## config.mk

```make
export PLATFORM = ihp-sg13g2
export DESIGN_NAME = rdyack_packer
export DESIGN_NICKNAME = d
export VERILOG_FILES = /design/src/rtl/rdyack_packer_pkg.sv /design/src/rtl/rdyack_packer_oreg.sv /design/src/rtl/rdyack_packer.sv
export SDC_FILE = /design/constraint.sdc
export NUM_CORES = 1
export LEC_CHECK = 0
export BUFFER_PORTS_ARGS = -buffer_cell sg13g2_buf_2
export CAP_MARGIN = 20
export CORE_MARGIN = 20
export CORE_UTILIZATION = 40
export DETAILED_ROUTE_END_ITERATION = 6
export GPL_ROUTABILITY_DRIVEN = 0
export PLACE_DENSITY = 0.7
export SETUP_SLACK_MARGIN = 0.4
export SYNTH_ARGS = -nofsm -noshare
export SYNTH_HDL_FRONTEND = slang
export SYNTH_HIERARCHICAL = 1
export SYNTH_SLANG_ARGS = --single-unit
```

## constraint.sdc

```tcl
create_clock -name i_clk -period 3.59 [get_ports i_clk]
set_input_delay 1.077 -clock i_clk [delete_from_list [all_inputs] [get_ports i_clk]]
set_output_delay 1.077 -clock i_clk [all_outputs]
set_load 0.05 [all_outputs]
```

## src/rtl/rdyack_packer_pkg.sv

```systemverilog
// Shared defaults and count-width helpers for the rdy/ack word packer.
package rdyack_packer_pkg;

  localparam int BW_DEF    = 16;
  localparam int NPACK_DEF = 4;

  // Width that can hold the values 0..n-1 (at least one bit).
  function automatic int cnt_width(input int n);
    return (n <= 2) ? 1 : $clog2(n);
  endfunction

  localparam int CNT_W_DEF  = cnt_width(NPACK_DEF);
  localparam int DCNT_W_DEF = cnt_width(NPACK_DEF + 1);

endpackage

```

## src/rtl/rdyack_packer_oreg.sv

```systemverilog
// Packed-word holding register and dst_rdy control for rdyack_packer.
// Optional word-count output under RDYACK_PACKER_LAST_EN.
module rdyack_packer_oreg #(
  parameter int W   = 64,
  parameter int DCW = 3
) (
  input  logic           clk,
  input  logic           rst,
  input  logic           load,
  input  logic [W-1:0]   load_dat,
`ifdef RDYACK_PACKER_LAST_EN
  input  logic [DCW-1:0] load_cnt,
  output logic [DCW-1:0] dst_cnt,
`endif
  input  logic           dst_ack,
  output logic           dst_rdy,
  output logic [W-1:0]   dst_dat
);

  // A load is only issued when the register is empty or draining this cycle,
  // so load takes priority and a simultaneous drain produces no bubble.
  always_ff @(posedge clk or posedge rst) begin
    if (rst) begin
      dst_rdy <= 1'b0;
      dst_dat <= '0;
    end else if (load) begin
      dst_rdy <= 1'b1;
      dst_dat <= load_dat;
    end else if (dst_rdy && dst_ack) begin
      dst_rdy <= 1'b0;
    end
  end

`ifdef RDYACK_PACKER_LAST_EN
  always_ff @(posedge clk or posedge rst) begin
    if (rst)       dst_cnt <= '0;
    else if (load) dst_cnt <= load_cnt;
  end
`endif

endmodule

```

## src/rtl/rdyack_packer.sv

```systemverilog
// Packs NPACK BW-bit words into one wide word over rdy/ack handshakes.
// Macro RDYACK_PACKER_LAST_EN adds src_last/dst_cnt for short groups.
//
// Handshake: a transfer happens on a rising edge where rdy && ack are both
// high; rdy never waits for ack, and the holder of rdy keeps data stable
// until the transfer cycle.
module rdyack_packer
  import rdyack_packer_pkg::*;
#(
  parameter int BW    = BW_DEF,
  parameter int NPACK = NPACK_DEF
) (
  input  logic                  i_clk,
  input  logic                  i_rst,
  input  logic                  src_rdy,
  output logic                  src_ack,
  input  logic [BW-1:0]         src_dat,
`ifdef RDYACK_PACKER_LAST_EN
  input  logic                  src_last,
  output logic [cnt_width(NPACK+1)-1:0] dst_cnt,
`endif
  output logic                  dst_rdy,
  input  logic                  dst_ack,
  output logic [BW*NPACK-1:0]   dst_dat
);

  localparam int CW  = cnt_width(NPACK);
  localparam int DCW = cnt_width(NPACK + 1);
  localparam logic [CW-1:0] LAST_IDX = CW'(NPACK - 1);

  logic [CW-1:0]         cnt;
  logic [BW*NPACK-1:0]   acc;
  logic [BW*NPACK-1:0]   acc_ins;
  logic                  at_last;
  logic                  src_xfer;
  logic                  group_done;

`ifdef RDYACK_PACKER_LAST_EN
  assign at_last = (cnt == LAST_IDX) || src_last;
`else
  assign at_last = (cnt == LAST_IDX);
`endif

  // Only the group-completing word needs the output register free.
  assign src_ack    = src_rdy && !i_rst && (!at_last || !dst_rdy || dst_ack);
  assign src_xfer   = src_rdy && src_ack;
  assign group_done = src_xfer && at_last;

  // Slots above cnt are always zero in acc, which also zeroes short groups.
  always_comb begin
    acc_ins = acc;
    for (int k = 0; k < NPACK; k++) begin
      if (cnt == CW'(k)) acc_ins[k*BW +: BW] = src_dat;
    end
  end

  always_ff @(posedge i_clk or posedge i_rst) begin
    if (i_rst) begin
      cnt <= '0;
      acc <= '0;
    end else if (src_xfer) begin
      if (group_done) begin
        cnt <= '0;
        acc <= '0;
      end else begin
        cnt <= cnt + CW'(1);
        acc <= acc_ins;
      end
    end
  end

  rdyack_packer_oreg #(
    .W   (BW*NPACK),
    .DCW (DCW)
  ) u_oreg (
    .clk      (i_clk),
    .rst      (i_rst),
    .load     (group_done),
    .load_dat (acc_ins),
`ifdef RDYACK_PACKER_LAST_EN
    .load_cnt (DCW'(cnt) + DCW'(1)),
    .dst_cnt  (dst_cnt),
`endif
    .dst_ack  (dst_ack),
    .dst_rdy  (dst_rdy),
    .dst_dat  (dst_dat)
  );

endmodule

```

==> reports/qor.txt, run 1 <==
hold path startpoint -> acc[60]
max-fanout violation count -> 1
Clock Latency Late Sink -> 0.37 ns
number of global-route vias before repair -> 4774
worst path arrival time -> 1.70 ns
clock slew at reported path FFs -> 0.02 ns
CTS buffer count -> 49
worst reg2reg path depth -> 9
most common cell after layout, fill and taps aside -> dfrbpq_1
WL/cell -> 30.9 um
TNS Setup -> 0 ns
Crit path required time -> 2.51 ns
total track usage -> 0.0718
run status -> complete, but fails checks
RSZ-0062 raised after global routing -> no
minimum clock period -> 2.78 ns
total power -> 6.49 mW
reg2reg start -> cnt[0]
Worst Hold Depth -> 1
DRT iter0 DRCs -> 236
via count -> 4592
Worst setup startpoint -> i_rst
CP peak stage delay -> 0.19 ns
final wirelength -> 22700 um
Metal2 Wirelength -> 11900 um
Synth Warn # -> 4
first-pass GRT wire length -> 34200 um
starting density of the core -> 0.411
DR WL Metal3 -> 9850 um
Ports -> 86
Fmax achieved -> 0.360 GHz
Reg2Reg Setup Slack -> 1.85 ns
crit-path cells -> buf_2 > nand2b_1 > a21oi_1 > buf_2
largest net degree at the start of global routing -> 17
Unique masters post-synth -> 22
area growth from synthesis to layout -> 20.2%
Worst Hold End -> acc[60]
WL Metal4 -> 959 um
Vias/cell -> 6.25
top cells by area, synth -> dfrbpq_1 (58%), mux2_1 (12%), o21ai_1 (6.5%)
period utilization -> 0.774
post-synthesis net count -> 581
share of post-route cells with drive strength above 1 -> 0.210
commonest cells after routing, fill and taps aside -> dfrbpq_1 (131), buf_2 (86), nand2_1 (81), o21ai_1 (80)
post_cts resized -> 0
Critical Path Source Type -> input pin
Worst-Margin Slew -> 0.288 ns
tap cell count -> 0
Yosys top cell area share -> 0.576
Layout Skew -> 0.00863 ns
fill count -> 1499
reg-to-reg endpoint -> u_oreg/dst_dat[24]
die span in y -> 207 um
Yosys reg bits -> 131
DRC viols -> 0
Ant. Diodes -> 0
Nets -> 754
clk sinks -> 131
area leader, netlist -> dfrbpq_1
worst min-delay path class -> flop to flop
total die area -> 42800 um^2
Slowest-stage cell, CP -> nand2b_1
Post-CTS Hold Buffers -> 0
CP delay by family, top -> buffers and inverters
clk buf depth -> 3
worst-path maximum fanout -> 6
pins over their slew limit -> 0
final core utilization -> 0.495
Port Buffers -> 85
Critical Path End Type -> output port
Mapped Area -> 11100 um^2
Cells after Synth -> 561
Final setup viols -> 0
max-capacitance violation count -> 0
failing checks -> max-fanout violations
Final Hold Viols -> 0
GR Overflow Total -> 0
TritonRoute pass-1 iters -> 4
peak supply drop -> 5.41 mV
Setup Buffers After CTS -> 0
max_slew headroom -> 0.885
Setup Crit Path Kind -> input pin to output port
H-tree depth -> 5
Antenna Nets Post-Route -> 0
initial antenna violation count -> 0
clk root buf -> buf_8
Critical Path Most Common Cell -> buf_2
leak pwr -> 955 nW
Cell Rows -> 43
Die Wd -> 207 um
DP Wirelength -> 16700 um
CTS tree -> done
power per cell area -> 485 nW/um^2
Avg Inst Size Synth -> 19.9 um^2
sequential fraction of the synthesis area -> 0.576
Worst Path Buf+Inv -> 2
Core Region -> 27100 um^2
[logic make-up (layout without fill, tap and decap cells)]
logic type / count (synthesis) / in the layout / share of synthesized area
flip-flops: 131 / 131 / 0.576
AO/OA/AOI/OAI: 102 / 102 / 0.0896
AND/OR/NAND/NOR: 172 / 172 / 0.132
multiplexers: 80 / 80 / 0.131
buffers and inverters: 76 / 250 / 0.0714
[registers in the layout, summed over array words and instances (netlist names)]
signal	count
u_oreg/dst_rdy	1
u_oreg/dst_dat	64
acc	64
cnt	2
[power by group]
part / internal, mW / switching (mW)
logic: 0.631 / 1.14
clock network: 1.32 / 0.531
registers: 2.71 / 0.151
[Yosys cell counts]
library cell / number
nor2b_1: 10
nor3_2: 1
a21oi_1: 3
nor2b_2: 10
a21o_1: 17
buf_4: 2
and2_1: 1
nor2_2: 1
nand3b_1: 2
buf_16: 6
nand3_1: 64
mux2_1: 75
inv_1: 37
nand2b_1: 2
buf_2: 19
nand2_1: 81
dfrbpq_1: 131
buf_1: 10
o21ai_1: 80
a21oi_2: 2
buf_8: 2
mux2_2: 5
[metal layers]
| layer | vias up | global-route usage | part of all wire |
|---|---|---|---|
| Metal1 | 2360 | - | - |
| Metal2 | 2099 | 0.182 | 0.52 |
| Metal3 | 129 | 0.113 | 0.43 |
| Metal4 | 4 | 0 | 0.042 |
| Metal5 | - | 0 | 0.00066 |
[worst max-delay path by stage]
| stage | to | cells after the start |
|---|---|---|
| 5_1_grt | src_ack | 4 |
| 2_1_floorplan | src_ack | 4 |
| 4_1_cts | src_ack | 4 |
| 6_report | src_ack | 4 |
| 3_5_place_dp | src_ack | 4 |
| 3_3_place_gp | src_ack | 4 |
[through the flow]
| step | setup slack [ns] | instance area (um^2) | std cells | hold slack [ns] |
|---|---|---|---|---|
| 4_1_cts | 0.749 | 13400 | 735 | 0.276 |
| 5_1_grt | 0.717 | 13400 | 735 | 0.287 |
| 2_1_floorplan | 0.783 | 11100 | 561 | 0.257 |
| 3_5_place_dp | 0.740 | 11900 | 683 | 0.269 |
| 3_3_place_gp | 0.765 | 11900 | 683 | 0.265 |
| 6_report | 0.811 | 13400 | 735 | 0.279 |
[cell type report]
class                           count  area [um^2]  share of cell area
Clock buffer                       49         1500               0.112
Clock inverter                      3         16.3             0.00122
Inverter                           37          201              0.0150
Multi-Input combinational cell    354         3920               0.293
Sequential cell                   131         6420               0.479
Timing Repair Buffer              161         1320              0.0989
Power figures use the tool's default switching activity.
==> inputs of run 2 (changes only) <==
PLACE_DENSITY = 0.72   (was 0.7)
clock period = 2.3 ns   (was 3.59 ns; I/O delays follow)
==> run 2 against run 1 <==
The run still ends with max-fanout violations unresolved. Non-clock buffer count grew 8. Total power rose by 56%. Register-to-register slack worse by 1.1 ns. Sequential share of layout area decreased by 0.34 points. Cell count up 1.1%. Clock skew rose by 0.0020 ns. Via count up 1.2%. Worst setup slack got worse by 0.36 ns. Hold slack worse by 0.0055 ns. Flip-flop and latch count stayed put.
==> reports/qor.txt, run 2 (synthesis gave the netlist of run 1 again) <==
run status -> complete, but fails checks
failing checks -> max-fanout violations
reg2reg start -> cnt[0]
clock slew at reported path FFs -> 0.03 ns (about the same)
Fmax achieved -> 0.540 GHz
CTS buffer count -> 49 (unchanged)
worst path arrival time -> 1.16 ns (-0.54 ns)
max-capacitance violation count -> 0 (unchanged)
Die Wd -> 207 um (unchanged)
DRT iter0 DRCs -> 187 (-21%)
minimum clock period -> 1.85 ns
WL/cell -> 30.7 um (-0.41%)
starting density of the core -> 0.411 (unchanged)
max_slew headroom -> 0.866 (-0.0189)
worst min-delay path class -> flop to flop
Cell Rows -> 43 (unchanged)
pins over their slew limit -> 0 (unchanged)
most common cell after layout, fill and taps aside -> dfrbpq_1
first-pass GRT wire length -> 34600 um (+1.1%)
DRC viols -> 0 (unchanged)
worst-path maximum fanout -> 4 (-2)
power per cell area -> 752 nW/um^2 (+55%)
share of post-route cells with drive strength above 1 -> 0.221 (+0.0112)
power share of the sequential group -> 0.442 (about the same)
GR Overflow Total -> 0 (unchanged)
area growth from synthesis to layout -> 21.1%
Reg2Reg Setup Slack -> 0.76 ns (-1.09 ns)
Internal Power -> 7.30 mW (+56%)
Nets -> 762 (+1.1%)
Comb pwr share -> 0.274 (about the same)
max-fanout violation count -> 1 (unchanged)
Ant. Diodes -> 0 (unchanged)
Final setup viols -> 0 (unchanged)
Crit path required time -> 1.61 ns (-0.90 ns)
Clock Latency Late Sink -> 0.37 ns (about the same)
Final Hold Viols -> 0 (unchanged)
clk root buf -> buf_8
period utilization -> 0.805
number of global-route vias before repair -> 4842 (+1.4%)
DP Wirelength -> 16800 um (+0.40%)
hold path startpoint -> acc[61]
initial antenna violation count -> 0 (unchanged)
clock power share -> 0.285 (about the same)
CTS tree -> done
leak pwr -> 953 nW (-0.19%)
clk sinks -> 131 (unchanged)
clk buf depth -> 3 (unchanged)
tap cell count -> 0 (unchanged)
largest registers -> acc x64, u_oreg/dst_dat x64, cnt x2
total die area -> 42800 um^2 (unchanged)
Core Region -> 27100 um^2 (unchanged)
Critical Path End Type -> output port
TNS Setup -> 0 ns (unchanged)
Worst-Margin Slew -> 0.336 ns (+0.0475 ns)
Critical Path Source Type -> input pin
Setup Crit Path Kind -> input pin to output port
Worst setup startpoint -> dst_ack
Switching Fraction -> 0.281 (about the same)
H-tree depth -> 5 (unchanged)
via count -> 4649 (+1.2%)
Layout Skew -> 0.0106 ns (+0.00199 ns)
Port Buffers -> 85 (unchanged)
RSZ-0062 raised after global routing -> no
Ports -> 86 (unchanged)
die span in y -> 207 um (unchanged)
final core utilization -> 0.498 (+0.00355)
total track usage -> 0.0728 (+0.000965)
TritonRoute pass-1 iters -> 5 (+1)
commonest cells after routing, fill and taps aside -> dfrbpq_1 (131), buf_2 (89), nand2_1 (81), o21ai_1 (80), buf_1 (77)
Antenna Nets Post-Route -> 0 (unchanged)
largest net degree at the start of global routing -> 17 (unchanged)
final wirelength -> 22800 um (+0.67%)
Vias/cell -> 6.26 (+0.15%)
Psw -> 2.85 mW (+56%)
peak supply drop -> 9.12 mV (+69%)
==> run 2: cell count changes in the layout (fill, tap and decap cells not counted) <==
cell,previous run,this run
a21oi_1,3,2
a21oi_2,2,3
and2_1,1,0
and2_2,0,1
buf_1,75,77
buf_2,86,89
buf_4,0,3
inv_1,40,38
inv_2,0,2
==> run 2: path summary, 6_finish.rpt <==
check | end | cells after the start
max in group asynchronous | acc[8] | 4
min in group asynchronous | acc[33] | 2
max reg2reg | u_oreg/dst_dat[39] | 8
min | acc[61] | 1
min reg2reg | acc[61] | 1
max | src_ack | 4
==> run 2: what timing repair did <==
action | 4_1_cts | 5_1_grt
setup buffers | 1 | 0
setup endpoints to repair | 1 | 1
gates resized for setup | 2 | 4
hold buffers | 0 | 0
==> run 2: critical path, cell delays in order <==
cell     delay [ns]
buf_2          0.08
nor2b_2        0.15
a21oi_2        0.12
buf_4          0.13
==> run 2: power by group through the flow <==
stage,Combinational [mW],Sequential [mW],Clock [mW]
6_report,2.78,4.48,2.89
5_1_grt,2.99,4.55,3.02
4_1_cts,2.80,4.50,2.91
3_5_place_dp,2.77,4.51,0
3_3_place_gp,2.72,4.49,0
2_1_floorplan,1.26,5.26,0
==> run 2: stage by stage <==
step                worst slack (ns)  hold WS, ns  std cells  total power [mW]  cell area [um^2]
global route                   0.407        0.289        743              10.6             13500
finish                         0.449        0.273        743              10.1             13500
floorplan                      0.403        0.257        561              6.53             11100
CTS                            0.403        0.276        743              10.2             13500
global placement               0.338        0.268        689              7.21             11900
detailed placement             0.341        0.268        690              7.29             11900
==> run 2: area by class of cell <==
cell class / instances / area, um^2
repair buffers: 169 / 1410
inverters: 37 / 205
fillers: 1490 / 13600
clock inverters: 3 / 16.3
clock buffers: 49 / 1500
multi-input cells: 354 / 3930
flip-flops and latches: 131 / 6420
==> run 2: layer usage <==
metal / global-route usage / routed length, um
Metal5: 0 / 0
Metal4: 0.00388 / 1060
Metal3: 0.112 / 9960
Metal2: 0.184 / 11800
==> inputs of run 3 (changes only) <==
PLACE_DENSITY = 0.7   (was 0.72)
clock period = 1.9 ns   (was 2.3 ns; I/O delays follow)
==> run 3 against run 2 <==
Wire length grew 1.3%. The flow still finishes with violations (max-fanout violations). Total power grew 22%. Via count grew 0.77%. Die area is the same. Largest cell class unchanged. Largest power group unchanged. Count of clock-buffer cells in the layout is the same.
==> reports/qor.txt, run 3 (synthesis gave the netlist of run 1 again) <==
run status -> complete, but fails checks
failing checks -> max-fanout violations
final wirelength -> 23100 um (+1.3%)
most common cell after layout, fill and taps aside -> dfrbpq_1
Critical Path Source Type -> input pin
Die Wd -> 207 um (unchanged)
largest net degree at the start of global routing -> 17 (unchanged)
power per cell area -> 904 nW/um^2 (+20%)
DR WL Metal3 -> 9920 um (-0.41%)
multi-input logic area -> 3940 um^2 (+0.23%)
leak pwr -> 941 nW (-1.3%)
number of global-route vias before repair -> 4864 (+0.45%)
commonest cells after routing, fill and taps aside -> dfrbpq_1 (128), buf_2 (96), nand2_1 (81), o21ai_1 (80), buf_1 (80)
clk root buf -> buf_8
Final setup viols -> 0 (unchanged)
Cell Rows -> 43 (unchanged)
Worst-Margin Slew -> 0.244 ns (-0.0918 ns)
peak supply drop -> 8.61 mV (-5.6%)
clk buf depth -> 3 (unchanged)
Vias/cell -> 6.19 (-1.1%)
Core Region -> 27100 um^2 (unchanged)
DRT iter0 DRCs -> 248 (+33%)
via count -> 4685 (+0.77%)
DRC viols -> 0 (unchanged)
starting density of the core -> 0.411 (unchanged)
Metal2 Wirelength -> 12500 um (+5.8%)
RSZ-0062 raised after global routing -> yes
Antenna Nets Post-Route -> 0 (unchanged)
Layout Skew -> 0.0133 ns (+0.00268 ns)
H-tree depth -> 5 (unchanged)
worst path arrival time -> 0.95 ns (-0.21 ns)
total track usage -> 0.0725 (-0.000230)
CTS buffer count -> 49 (unchanged)
Port Buffers -> 85 (unchanged)
CP peak stage delay -> 0.11 ns (-0.04 ns)
largest registers -> acc x64, u_oreg/dst_dat x64, cnt x2
Critical Path End Type -> output port
Place WS -> 0.154 ns (-0.186 ns)
TNS Setup -> 0 ns (unchanged)
TritonRoute pass-1 iters -> 4 (-1)
Post-CTS Hold Buffers -> 0 (unchanged)
Crit path required time -> 1.33 ns (-0.28 ns)
max-capacitance violation count -> 0 (unchanged)
minimum clock period -> 1.52 ns
Ant. Diodes -> 0 (unchanged)
fill count -> 1483 (-0.47%)
total die area -> 42800 um^2 (unchanged)
Worst Path Buf+Inv -> 2 (unchanged)
clk sinks -> 131 (unchanged)
WL/cell -> 30.6 um (-0.59%)
Nets -> 776 (+1.8%)
register area -> 6420 um^2 (about the same)
max-fanout violation count -> 1 (unchanged)
Clock Latency Late Sink -> 0.37 ns (about the same)
pins over their slew limit -> 0 (unchanged)
highest routed layer -> Metal4
period utilization -> 0.801
crit-path cells -> buf_16 > nand2b_2 > a21oi_2 > buf_8
worst-path maximum fanout -> 2 (-2)
Setup Crit Path Kind -> input pin to output port
max_slew headroom -> 0.903 (+0.0366)
Setup WS post-layout -> 0.377 ns (-0.0718 ns)
Fmax achieved -> 0.657 GHz
DP Wirelength -> 16700 um (-0.39%)
first-pass GRT wire length -> 34500 um (-0.23%)
worst min-delay path class -> flop to flop
die span in y -> 207 um (unchanged)
clock slew at reported path FFs -> 0.02 ns (about the same)
Slowest-stage cell, CP -> nand2b_2
CP delay by family, top -> buffers and inverters
initial antenna violation count -> 0 (unchanged)
WL Metal4 -> 708 um (-33%)
GR Overflow Total -> 0 (unchanged)
Ports -> 86 (unchanged)
CTS tree -> done
tap cell count -> 0 (unchanged)
Final Hold Viols -> 0 (unchanged)
share of post-route cells with drive strength above 1 -> 0.238 (+0.0171)
area growth from synthesis to layout -> 23.0%
run 3: cell count changes in the layout (fill, tap and decap cells not counted), sizes merged:
cell | previous run | this run
buf | 218 | 232
run 3: power by group:
| part | total [mW] | switching [mW] | internal (mW) |
|---|---|---|---|
| sequential | 5.43 | 0.294 | 5.13 |
| combinational | 3.45 | 2.18 | 1.27 |
| clock | 3.50 | 1.00 | 2.50 |
run 3: final timing paths:
check                           startpoint                 to  slack [ns]  cells after the start
worst max-delay path                 i_rst            src_ack        0.38                      4
worst min-delay path               acc[57]            acc[57]        0.27                      1
worst max register to register      cnt[1]  u_oreg/dst_dat[9]        0.54                      9
worst min register to register     acc[57]            acc[57]        0.27                      1
max in group asynchronous            i_rst  u_oreg/dst_dat[0]        0.80                      5
min in group asynchronous            i_rst            acc[45]        0.58                      3
run 3: final cells by class:
cell class | count | share of cell area
timing repair buffer | 183 | 0.118
inverter | 37 | 0.0150
clock buffer | 49 | 0.110
multi-input combinational | 354 | 0.288
clock inverter | 3 | 0.00119
sequential | 131 | 0.469
run 3: stage by stage:
stage	hold WS, ns	instances	power, mW	util	area, um^2
6_report	0.273	757	12.4	0.506	13700
5_1_grt	0.286	757	12.9	0.506	13700
4_1_cts	0.277	752	12.4	0.503	13600
3_3_place_gp	0.265	692	8.74	0.441	11900
2_1_floorplan	0.257	561	7.90	-	11200
3_5_place_dp	0.269	692	8.83	0.441	11900
run 3: metal layers:
metal	vias up	track usage
Metal5	-	0
Metal4	0	0.00126
Metal3	108	0.113
Metal2	2171	0.184
Metal1	2406	-
run 3: what timing repair did:
item,in CTS,in global routing
pin swaps,2,3
gates resized for setup,13,17
setup endpoints to repair,1,62
setup buffers,8,5
